`src/rtl/fetch_stage.sv`:
```
// IF stage: owns the PC, runs the instruction-memory handshake, applies EX redirects.
// Latency: a word returned in cycle N appears on if_id_* in cycle N+1; memory outputs are combinational from state.
// Backpressure: stall_i freezes PC and IF/ID; a word returned under stall is parked in a buffer until release.
module fetch_stage #(
   parameter logic [31:0] RESET_PC  = 32'h6000_0000,
   parameter logic [31:0] NOP_INSTR = 32'h0000_0013
) (
   input  logic        clk,
   input  logic        rst_n,
   input  logic        stall_i,
   input  logic [1:0]  pcmux_sel,
   input  logic [31:0] target_addr,
   output logic [31:0] instr_mem_address,
   output logic        instr_mem_read,
   input  logic [31:0] instr_mem_rdata,
   input  logic        instr_mem_resp,
   output logic        if_id_valid,
   output logic [31:0] if_id_pc,
   output logic [31:0] if_id_ir,
   output logic        fetch_pending
);

   // pcmux encodings; 2'b11 falls through as pc_plus4
   localparam logic [1:0] PCMUX_ADDER_OUT  = 2'b01;
   localparam logic [1:0] PCMUX_ADDER_MOD2 = 2'b10;

   localparam logic [1:0] ST_FETCH = 2'b00;
   localparam logic [1:0] ST_HOLD  = 2'b01;
   localparam logic [1:0] ST_DRAIN = 2'b10;

   logic [1:0]  state_q, state_d;
   logic [31:0] pc_q, pc_d;
   logic [31:0] hold_buf_q, hold_buf_d;
   logic [31:0] drain_addr_q, drain_addr_d;
   logic        if_id_valid_q, if_id_valid_d;
   logic [31:0] if_id_pc_q, if_id_pc_d;
   logic [31:0] if_id_ir_q, if_id_ir_d;

   logic        redirect;
   logic [31:0] redirect_pc;

   // Decode the EX redirect; JALR clears bit 0, other low bits pass through unchecked
   always_comb begin
      redirect    = (pcmux_sel == PCMUX_ADDER_OUT) | (pcmux_sel == PCMUX_ADDER_MOD2);
      redirect_pc = (pcmux_sel == PCMUX_ADDER_MOD2) ? (target_addr & ~32'h1) : target_addr;
   end

   // Memory-side outputs depend only on state/pc (and reset gating), never on resp
   always_comb begin
      instr_mem_read    = rst_n & ((state_q == ST_FETCH) | (state_q == ST_DRAIN));
      instr_mem_address = (state_q == ST_DRAIN) ? drain_addr_q : pc_q;
      fetch_pending     = instr_mem_read & ~instr_mem_resp;
   end

   // Next-state logic: stall has priority; a redirect mid-request drains the abandoned fetch
   always_comb begin
      state_d       = state_q;
      pc_d          = pc_q;
      hold_buf_d    = hold_buf_q;
      drain_addr_d  = drain_addr_q;
      if_id_valid_d = if_id_valid_q;
      if_id_pc_d    = if_id_pc_q;
      if_id_ir_d    = if_id_ir_q;
      case (state_q)
         ST_FETCH: begin
            if (stall_i) begin
               if (instr_mem_resp) begin
                  hold_buf_d = instr_mem_rdata;
                  state_d    = ST_HOLD;
               end
            end else if (redirect) begin
               pc_d          = redirect_pc;
               if_id_valid_d = 1'b0;
               if_id_pc_d    = 32'h0;
               if_id_ir_d    = NOP_INSTR;
               if (!instr_mem_resp) begin
                  state_d      = ST_DRAIN;
                  drain_addr_d = pc_q;
               end
            end else if (instr_mem_resp) begin
               if_id_valid_d = 1'b1;
               if_id_pc_d    = pc_q;
               if_id_ir_d    = instr_mem_rdata;
               pc_d          = pc_q + 32'd4;
            end else begin
               if_id_valid_d = 1'b0;
               if_id_pc_d    = 32'h0;
               if_id_ir_d    = NOP_INSTR;
            end
         end
         ST_HOLD: begin
            if (!stall_i) begin
               state_d = ST_FETCH;
               if (redirect) begin
                  pc_d          = redirect_pc;
                  if_id_valid_d = 1'b0;
                  if_id_pc_d    = 32'h0;
                  if_id_ir_d    = NOP_INSTR;
               end else begin
                  if_id_valid_d = 1'b1;
                  if_id_pc_d    = pc_q;
                  if_id_ir_d    = hold_buf_q;
                  pc_d          = pc_q + 32'd4;
               end
            end
         end
         ST_DRAIN: begin
            if (!stall_i) begin
               if_id_valid_d = 1'b0;
               if_id_pc_d    = 32'h0;
               if_id_ir_d    = NOP_INSTR;
               if (redirect) begin
                  pc_d = redirect_pc;
               end
            end
            if (instr_mem_resp) begin
               state_d = ST_FETCH;
            end
         end
         default: begin
            state_d = ST_FETCH;
         end
      endcase
   end

   // State and IF/ID registers with asynchronous reset
   always_ff @(posedge clk or negedge rst_n) begin
      if (!rst_n) begin
         state_q       <= ST_FETCH;
         pc_q          <= RESET_PC;
         hold_buf_q    <= 32'h0;
         drain_addr_q  <= 32'h0;
         if_id_valid_q <= 1'b0;
         if_id_pc_q    <= 32'h0;
         if_id_ir_q    <= NOP_INSTR;
      end else begin
         state_q       <= state_d;
         pc_q          <= pc_d;
         hold_buf_q    <= hold_buf_d;
         drain_addr_q  <= drain_addr_d;
         if_id_valid_q <= if_id_valid_d;
         if_id_pc_q    <= if_id_pc_d;
         if_id_ir_q    <= if_id_ir_d;
      end
   end

   assign if_id_valid = if_id_valid_q;
   assign if_id_pc    = if_id_pc_q;
   assign if_id_ir    = if_id_ir_q;

endmodule

```
`config.mk`:
```
export PLATFORM = asap7
export DESIGN_NAME = fetch_stage
export DESIGN_NICKNAME = d
export VERILOG_FILES = /design/src/rtl/fetch_stage.sv
export SDC_FILE = /design/constraint.sdc
export NUM_CORES = 1
export LEC_CHECK = 0
export BUFFER_PORTS_ARGS = -buffer_cell BUFx2_ASAP7_75t_R
export CAP_MARGIN = 40
export CORE_UTILIZATION = 40
export CORNER = BC
export DETAILED_ROUTE_END_ITERATION = 16
export SYNTH_ARGS = -nofsm -noshare
export SYNTH_HDL_FRONTEND = slang
export SYNTH_SLANG_ARGS = --single-unit
```
`constraint.sdc`:
```
# times in ps, capacitances in fF
create_clock -name clk -period 250 [get_ports clk]
set_input_delay 50 -clock clk [delete_from_list [all_inputs] [get_ports clk]]
set_output_delay 50 -clock clk [all_outputs]
set_load 5 [all_outputs]
```
[After elaboration in Yosys (flattened, before gate mapping)]
Cells that the tools add are included.
Word-level totals
  register bits after elaboration: 163
  output and inout bits: 99
  word-level logic and storage cells: 72
Operators by class
  reductions and logical operators: 7
  muxes and demuxes: 38
  eq/ne operators: 13
  bitwise operators: 6
  add/subtract/negate cells: 1
Operators by type and width (count)
  two-way mux 32 bit: 20
  case mux 32 bit (3 select lines): 3
  adder 32 x 3 -> 32 bit, second input constant: 1
  two-way mux 2 bit: 6
  inequality test 3 bit, second input constant: 4
  inequality test 2 bit, second input constant: 5
  AND reduction 4 bit: 2
  two-way mux 1 bit: 7
  case mux 2 bit (3 select lines): 1
  AND reduction 6 bit: 1
  AND reduction 5 bit: 1
  == test 2 x 1 -> 1 bit, second input constant: 2
  == test 2 bit, second input constant: 2
  case mux 1 bit (3 select lines): 1
  AND reduction 3 bit: 1
  nonzero test 3 bit: 1
  bitwise AND 1 bit: 2
  zero test 2 bit: 1
  inverter 1 bit: 2
  bitwise OR 1 bit: 2

[Logic depth before layout (Yosys ltp)]
Gate-level depths: netlist of the first run.
  depth in word-level cells: 5
  mapped depth: 7
  depth with buffers taken out: 5

[Least setup slack after synthesis of the first run]
No wires, ideal clock.
  path kind: register -> register
  start: reg pc_q[4]
  end: reg pc_q[28]
  buffers on the path: 1
  cell stages (with the launch flop): 7
  library setup time: 15.3 ps
  path slack: 36.4 ps
  data arrival time: 198.2 ps
  clock period less this slack: 213.6 ps
  cell sequence: DFFASRHQNx1 -> OR3x2 -> OR4x2 -> BUFx6f -> OR4x1 -> AO21x1 -> AOI22x1
Between the ends
  cells in the longest elaborated chain, start to end: 5
  elaborated cells between the ends (all ways): 7
Ends and longest elaborated chain
  start, declared: line 32  | logic [31:0] pc_q, pc_d;
  start signal, assigned: line 138  | pc_q <= pc_d;
  adder 32 x 3 -> 32 bit (*): line 84, 103
  two-way mux 32 bit: line 80  | end else if (instr_mem_resp) begin
  two-way mux 32 bit: line 71  | end else if (redirect) begin
  two-way mux 32 bit: line 66  | if (stall_i) begin
  case mux 32 bit (3 select lines) (*): line 64  | case (state_q)
Mark *: on every way between the ends. The rest lies on a longest branch, timed or not. The select of a mux whose other input is x is not followed.
A chain may end at the register's enable or synchronous reset.

[Worst setup path in the final report of the first run]
  start: reg state_q[1]
  end: out instr_mem_address[19]
Between the ends
  cells in the longest elaborated chain, start to end: 2
Ends and longest elaborated chain
  start, declared: line 31  | logic [1:0] state_q, state_d;
  start signal, assigned: line 137  | state_q <= state_d;
  == test 2 bit: line 51  | instr_mem_address = (state_q == ST_DRAIN) ? drain_addr_q : pc_q;
  two-way mux 32 bit: line 51
  end, declared: line 13  | output logic [31:0] instr_mem_address,
Every way passes these cells.

==> results of run 1 <==
[final timing paths]
path                                           endpoint  cells past startpoint                     from
worst max-delay path              instr_mem_address[19]                      5   state_q[1]$_DFFE_PN0P_
worst min-delay path               pc_q[13]$_DFFE_PN0P_                      3          target_addr[13]
worst max register to register     pc_q[31]$_DFFE_PN0P_                      5      pc_q[4]$_DFFE_PN0P_
worst min register to register  if_id_ir[1]$_DFFE_PN1P_                      1  if_id_ir[1]$_DFFE_PN1P_
max in group asynchronous       if_id_ir[1]$_DFFE_PN1P_                      4                    rst_n
min in group asynchronous        state_q[0]$_DFFE_PN0P_                      3                    rst_n
[cells in the final DEF (no fill, tap or decap), types with 9 or more instances in the layout]
cell         synthesis  layout
DFFASRHQNx1        163     163
AO21x1              61      61
OR2x2               19      19
AND2x2              36      36
OR4x1               19      19
AND3x1              36      36
BUFx10               0      16
NOR2x1              37      36
OR3x1                9       9
AO221x1             32      32
BUFx3                9      65
OAI22x1             39      39
BUFx6f               3      19
OAI21x1             18      18
OA21x2              40      40
BUFx2               67     195
INVx1              107     107
TIEHIx1              1     163
AOI22x1             22      22
AOI21x1             61      61
[critical path, delay by kind of cell (launching register included)]
family | cells | cell delay, ps
compound gates | 1 | 13
flops | 1 | 49
buf+inv | 3 | 52
simple gates | 1 | 16
[sequential cells by signal, indices dropped and copies added, names as in the netlist]
| register | cells |
|---|---|
| pc_q | 32 |
| state_q | 2 |
| drain_addr_q | 32 |
| hold_buf_q | 32 |
| if_id_ir | 32 |
| if_id_valid | 1 |
| if_id_pc | 32 |
[what timing repair did]
item,CTS,global route
cloned,0,1
hold endpoints to repair,54,2
gates resized for setup,30,3
hold buffers,47,2
setup buffers,4,1
endpoints found under the setup margin,32,32
pin swaps,0,1
[layer usage]
| layer | track usage, % | part of all wire, % | up-vias |
|---|---|---|---|
| M7 | 0 | 0 | - |
| M6 | 0 | 0 | 0 |
| M5 | 3.01 | 4.3 | 0 |
| M4 | 2.94 | 9.1 | 126 |
| M3 | 17.8 | 47 | 560 |
| M2 | 22.5 | 39 | 5461 |
| M1 | - | - | 3475 |
[synthesized netlist by cell type (all sizes together), types with 19 or more instances]
cell type,number,area [um^2]
AND2,36,3.15
AND3,36,3.15
AO21,61,5.34
AO221,32,4.67
AOI21,61,7.12
AOI22,22,3.21
BUF,85,6.81
DFFASRHQN,163,61.8
INV,108,4.74
NOR2,37,3.24
OA21,40,4.08
OAI22,39,5.69
OR2,19,1.66
OR4,23,2.41
[kinds of logic after synthesis]
logic type             count (synthesis)  share of synthesized area [%]
AO/OA/AOI/OAI                        289                           27.4
buffers and inverters                193                           9.23
AND/OR/NAND/NOR                      186                           13.7
flip-flops                           163                           49.4
XOR/XNOR                               2                          0.256
other                                  1                         0.0350
[per-stage QoR]
stage | instances | hold slack (ps)
2_1_floorplan | 996 | 24.2
3_3_place_gp | 1266 | 38.0
3_5_place_dp | 1267 | 38.3
4_1_cts | 1350 | 0.0331
5_1_grt | 1354 | 0.127
6_report | 1354 | 4.43
[where the power goes]
| part | internal, mW | switching, mW |
|---|---|---|
| logic | 0.610 | 0.823 |
| registers | 1.21 | 0.189 |
| clock network | 0.483 | 0.401 |
[final cells by class]
class	instances	area [um^2]	share of cell area, %
flip-flops and latches	163	61.8	39.1
clock buffers	22	4.16	2.63
multi-input cells	477	51.9	32.9
tie cells	163	7.13	4.52
inverters	108	4.75	3.01
clock inverters	10	0.875	0.554
repair buffers	281	23.5	14.9
well taps	130	3.79	2.40
==> flow_summary_export.csv, run 1 <==
group,metric,value,unit
logic_synthesis,synthArstFlopShare,100,%
placed_design,place_area,148,um^2
floorplan,num_io_pins,169,
logic_synthesis,ys.flop_type,"DFFASRHQNx1",
finish,stdcell_area,158,um^2
global_routing,grt-ovfl-total,0,
sta,slew_viol_final,0,
finish,antennaDiodeCount,0,
placed_design,port-buffer-count,168,
sta,tns,-131,ps
clock_tree,h-tree-depth,4,
clock_tree,numClockSinks,163,
floorplan,num_rows,65,
drt,wirelength_m2,1170,um
logic_synthesis,yosys_warnings,1,
logic_synthesis,ys_ff_latch,163,
sta,fin_crit,256,ps
floorplan,initial_utilization,40.4,%
setup_path,cp-start-kind,"register",
setup_path,arrival,206,ps
power,p_leak,74.4,nW
finish,fin_nets,1281,
finish,area_delta_synth_final,26.2,%
job,drv_cap,0,
floorplan,dieArea,388,um^2
floorplan,die_x,19.7,um
global_routing,grt_max_degree,100,
sta,grt_setup_unrepaired,"true",
sta,fmax,3900,MHz
hold_path,hp-class,"input port to register",
finish,nFillCells,1692,
clock_tree,clockBufferDepth,2,
sta,final_hold_viol_count,0,
logic_synthesis,synth.distinct_cells,36,
placed_design,gp_congestion,0.549,
setup_path,cp_cell_sequence,"INVx3, NAND2x2, BUFx12f, AOI21x1, BUFx3",
floorplan,chipHeight,19.7,um
power,ir_drop,6460,uV
sta,worstMarginPinSlew,121,ps
drt,vias,9622,
drt,routedWlPerCell,2.21,um
floorplan,core,310,um^2
finish,final_core_util,50.9,%
clock_tree,cts_buffers,17,
sta,maxSlewHeadroom,62.3,%
logic_synthesis,avgSynthCellArea,0.150,um^2
status,violations,"negative setup slack",
setup_path,critPathSlowestCell,"DFFASRHQNx1",
clock_tree,clkLatencyLatePin,64,ps
setup_path,crit_path_max_fanout,12,
clock_tree,tritoncts,"done",
finish,drive_gt1_share,35.0,%
drt,wirelength,2990,um
sta,setup_viol,32,
drt,via_per_inst,7.11,
sta,setup_slack,-6.24,ps
power,powerDensity,23500,mW/mm^2
drt,drt_first_iter_violations,279,
drt,route.m3.wl,1420,um
logic_synthesis,ys_seq_area_share,49.4,%
global_routing,grt_pass1_wl,4620,um
setup_path,crit_required,200,ps
drt,ant_nets,0,
drt,m4_wirelength,271,um
setup_path,r2r_setup_slack,33,ps
clock_tree,path_clk_slew,14,ps
sta,period_share,102,%
status,status,"finished with violations",
setup_path,max_stage_delay,49,ps
power,power.total,3.72,mW
logic_synthesis,netlist_area,125,um^2
placed_design,dp_slack,30.2,ps
setup_path,crit_path_end_kind,"output port",
clock_tree,cts_root_buf,"BUFx4",
drt,drt_drc_violations_left,0,
logic_synthesis,synth_cells,834,
sta,fin_skew,4.03,ps
global_routing,grtUsageTotal,9.38,%
drt,dr.pass1.iters,4,
global_routing,first_global_vias,8724,
setup_path,path_class,"register to output port",
placed_design,dp_hpwl,2060,um
Note: power is estimated with default switching activity, not from simulation.
==> inputs of run 2 (changes only) <==
Settings changed: SKIP_CTS_REPAIR_TIMING from default to 1, TNS_END_PERCENT from default to 30.
==> flow_summary_export.csv, run 2 (same netlist as run 1, synthesis figures left out) <==
group,metric,value,unit
finish,stdcell_area,157,um^2
clock_tree,path_clk_slew,14,ps
drt,via_per_inst,7.10,
setup_path,crit_path_max_fanout,24,
global_routing,grt_pass1_wl,4560,um
clock_tree,cts_root_buf,"BUFx4",
sta,fin_skew,4.17,ps
drt,dr.pass1.iters,4,
setup_path,rr_startpoint,"pc_q[4]$_DFFE_PN0P_",
finish,area_delta_synth_final,25.7,%
setup_path,cp_cell_sequence,"INVx3, NAND2x2, BUFx12f, AOI21x1, BUFx3",
sta,setup_viol,32,
drt,wirelength_m2,1170,um
setup_path,max_stage_delay,49,ps
sta,fin_crit,260,ps
power,power.total,3.70,mW
placed_design,dp_slack,30.2,ps
floorplan,core,310,um^2
setup_path,critPathSlowestCell,"DFFASRHQNx1",
floorplan,die_x,19.7,um
sta,tns,-176,ps
setup_path,crit_end,"instr_mem_address[19]",
global_routing,grt_max_degree,100,
drt,route.m3.wl,1400,um
drt,ant_nets,0,
drt,drt_drc_violations_left,0,
clock_tree,clockBufferDepth,2,
sta,maxSlewHeadroom,69.9,%
sta,worstMarginPinSlew,96.5,ps
power,p_int,2.29,mW
setup_path,cp_top_family,"buffers and inverters",
finish,antennaDiodeCount,0,
clock_tree,tritoncts,"done",
sta,fmax,3850,MHz
clock_tree,clkLatencyLatePin,64,ps
hold_path,hp-class,"input port to register",
finish,layout_common_cells,"202 x BUFx2, 163 x DFFASRHQNx1, 163 x TIEHIx1",
drt,vias,9579,
setup_path,path_class,"register to output port",
clock_tree,numClockSinks,163,
placed_design,place_area,148,um^2
finish,final_core_util,50.8,%
power,pwr-share-comb,38.3,%
power,powerDensity,23600,mW/mm^2
setup_path,crit_buf_inv,3,
setup_path,crit_start,"state_q[1]$_DFFE_PN0P_",
sta,grt_setup_unrepaired,"true",
setup_path,cp.depth,5,
setup_path,cp-start-kind,"register",
floorplan,dieArea,388,um^2
sta,setup_slack,-9.74,ps
floorplan,chipHeight,19.7,um
drt,m4_wirelength,271,um
power,p_leak,73.5,nW
global_routing,first_global_vias,8433,
clock_tree,cts_buffers,17,
sta,hold_ws,3.15,ps
drt,drt_first_iter_violations,260,
placed_design,port-buffer-count,168,
setup_path,arrival,210,ps
power,p_clk_share,23.9,%
placed_design,gp_congestion,0.549,
power,ir_drop,6330,uV
floorplan,num_io_pins,169,
placed_design,dp_hpwl,2060,um
setup_path,r2r-end,"pc_q[31]$_DFFE_PN0P_",
finish,drive_gt1_share,34.8,%
drt,routedWlPerCell,2.20,um
setup_path,crit_path_end_kind,"output port",
finish,layout_commonest_cell,"BUFx2",
power,p_sw,1.41,mW
power,switching_share,38.1,%
finish,fin_nets,1277,
status,violations,"negative setup slack",
floorplan,num_rows,65,
drt,wirelength,2970,um
placed_design,dpl.cell_count,1267,
floorplan,initial_utilization,40.4,%
setup_path,r2r_cells,5,
sta,period_share,104,%
global_routing,grtUsageTotal,9.31,%
setup_path,r2r_setup_slack,34,ps
sta,slew_viol_final,0,
power,pwr-share-seq,37.8,%
job,drv_cap,0,
global_routing,grt-ovfl-total,0,
clock_tree,h-tree-depth,4,
sta,final_hold_viol_count,0,
finish,fin_cells,1350,
setup_path,crit_required,200,ps
status,status,"finished with violations",
run 2: worst min path at each step:
stage,startpoint,endpoint,cells past startpoint
after floorplan,rst_n,if_id_ir[0]$_DFFE_PN1P_,0
after global placement,drain_addr_q[21]$_DFFE_PN0P_,drain_addr_q[21]$_DFFE_PN0P_,1
after detailed placement,if_id_ir[0]$_DFFE_PN1P_,if_id_ir[0]$_DFFE_PN1P_,1
after CTS,instr_mem_resp,state_q[1]$_DFFE_PN0P_,2
after global routing,target_addr[13],pc_q[13]$_DFFE_PN0P_,3
final,target_addr[23],pc_q[23]$_DFFE_PN0P_,3
run 2: routing by layer:
| metal | vias up | GRT usage, % | part of all wire (%) |
|---|---|---|---|
| M6 | 0 | 0 | 0 |
| M3 | 567 | 17.4 | 47 |
| M2 | 5424 | 22.2 | 39 |
| M7 | - | 0 | 0 |
| M1 | 3467 | - | - |
| M5 | 0 | 3.23 | 4.3 |
| M4 | 121 | 3.11 | 9.1 |
run 2: worst min-delay path, stage by stage:
cell and delay, ps:
BUFx2 12, OAI22x1 9, AOI22x1 8
run 2: layout make-up:
type / count / area (um^2)
inverter: 108 / 4.75
tap: 130 / 3.79
timing repair buffer: 277 / 22.9
sequential: 163 / 61.8
tie: 163 / 7.13
clock buffer: 22 / 4.16
fill: 1687 / 153
clock inverter: 10 / 0.875
multi-input combinational: 477 / 51.9
run 2: power groups by stage:
stage,registers [mW],clock network (mW),logic (mW)
2_1_floorplan,1.39,0,1.08
3_3_place_gp,1.42,0,1.38
3_5_place_dp,1.42,0,1.39
4_1_cts,1.40,0.896,1.39
5_1_grt,1.41,0.924,1.49
6_report,1.40,0.885,1.42
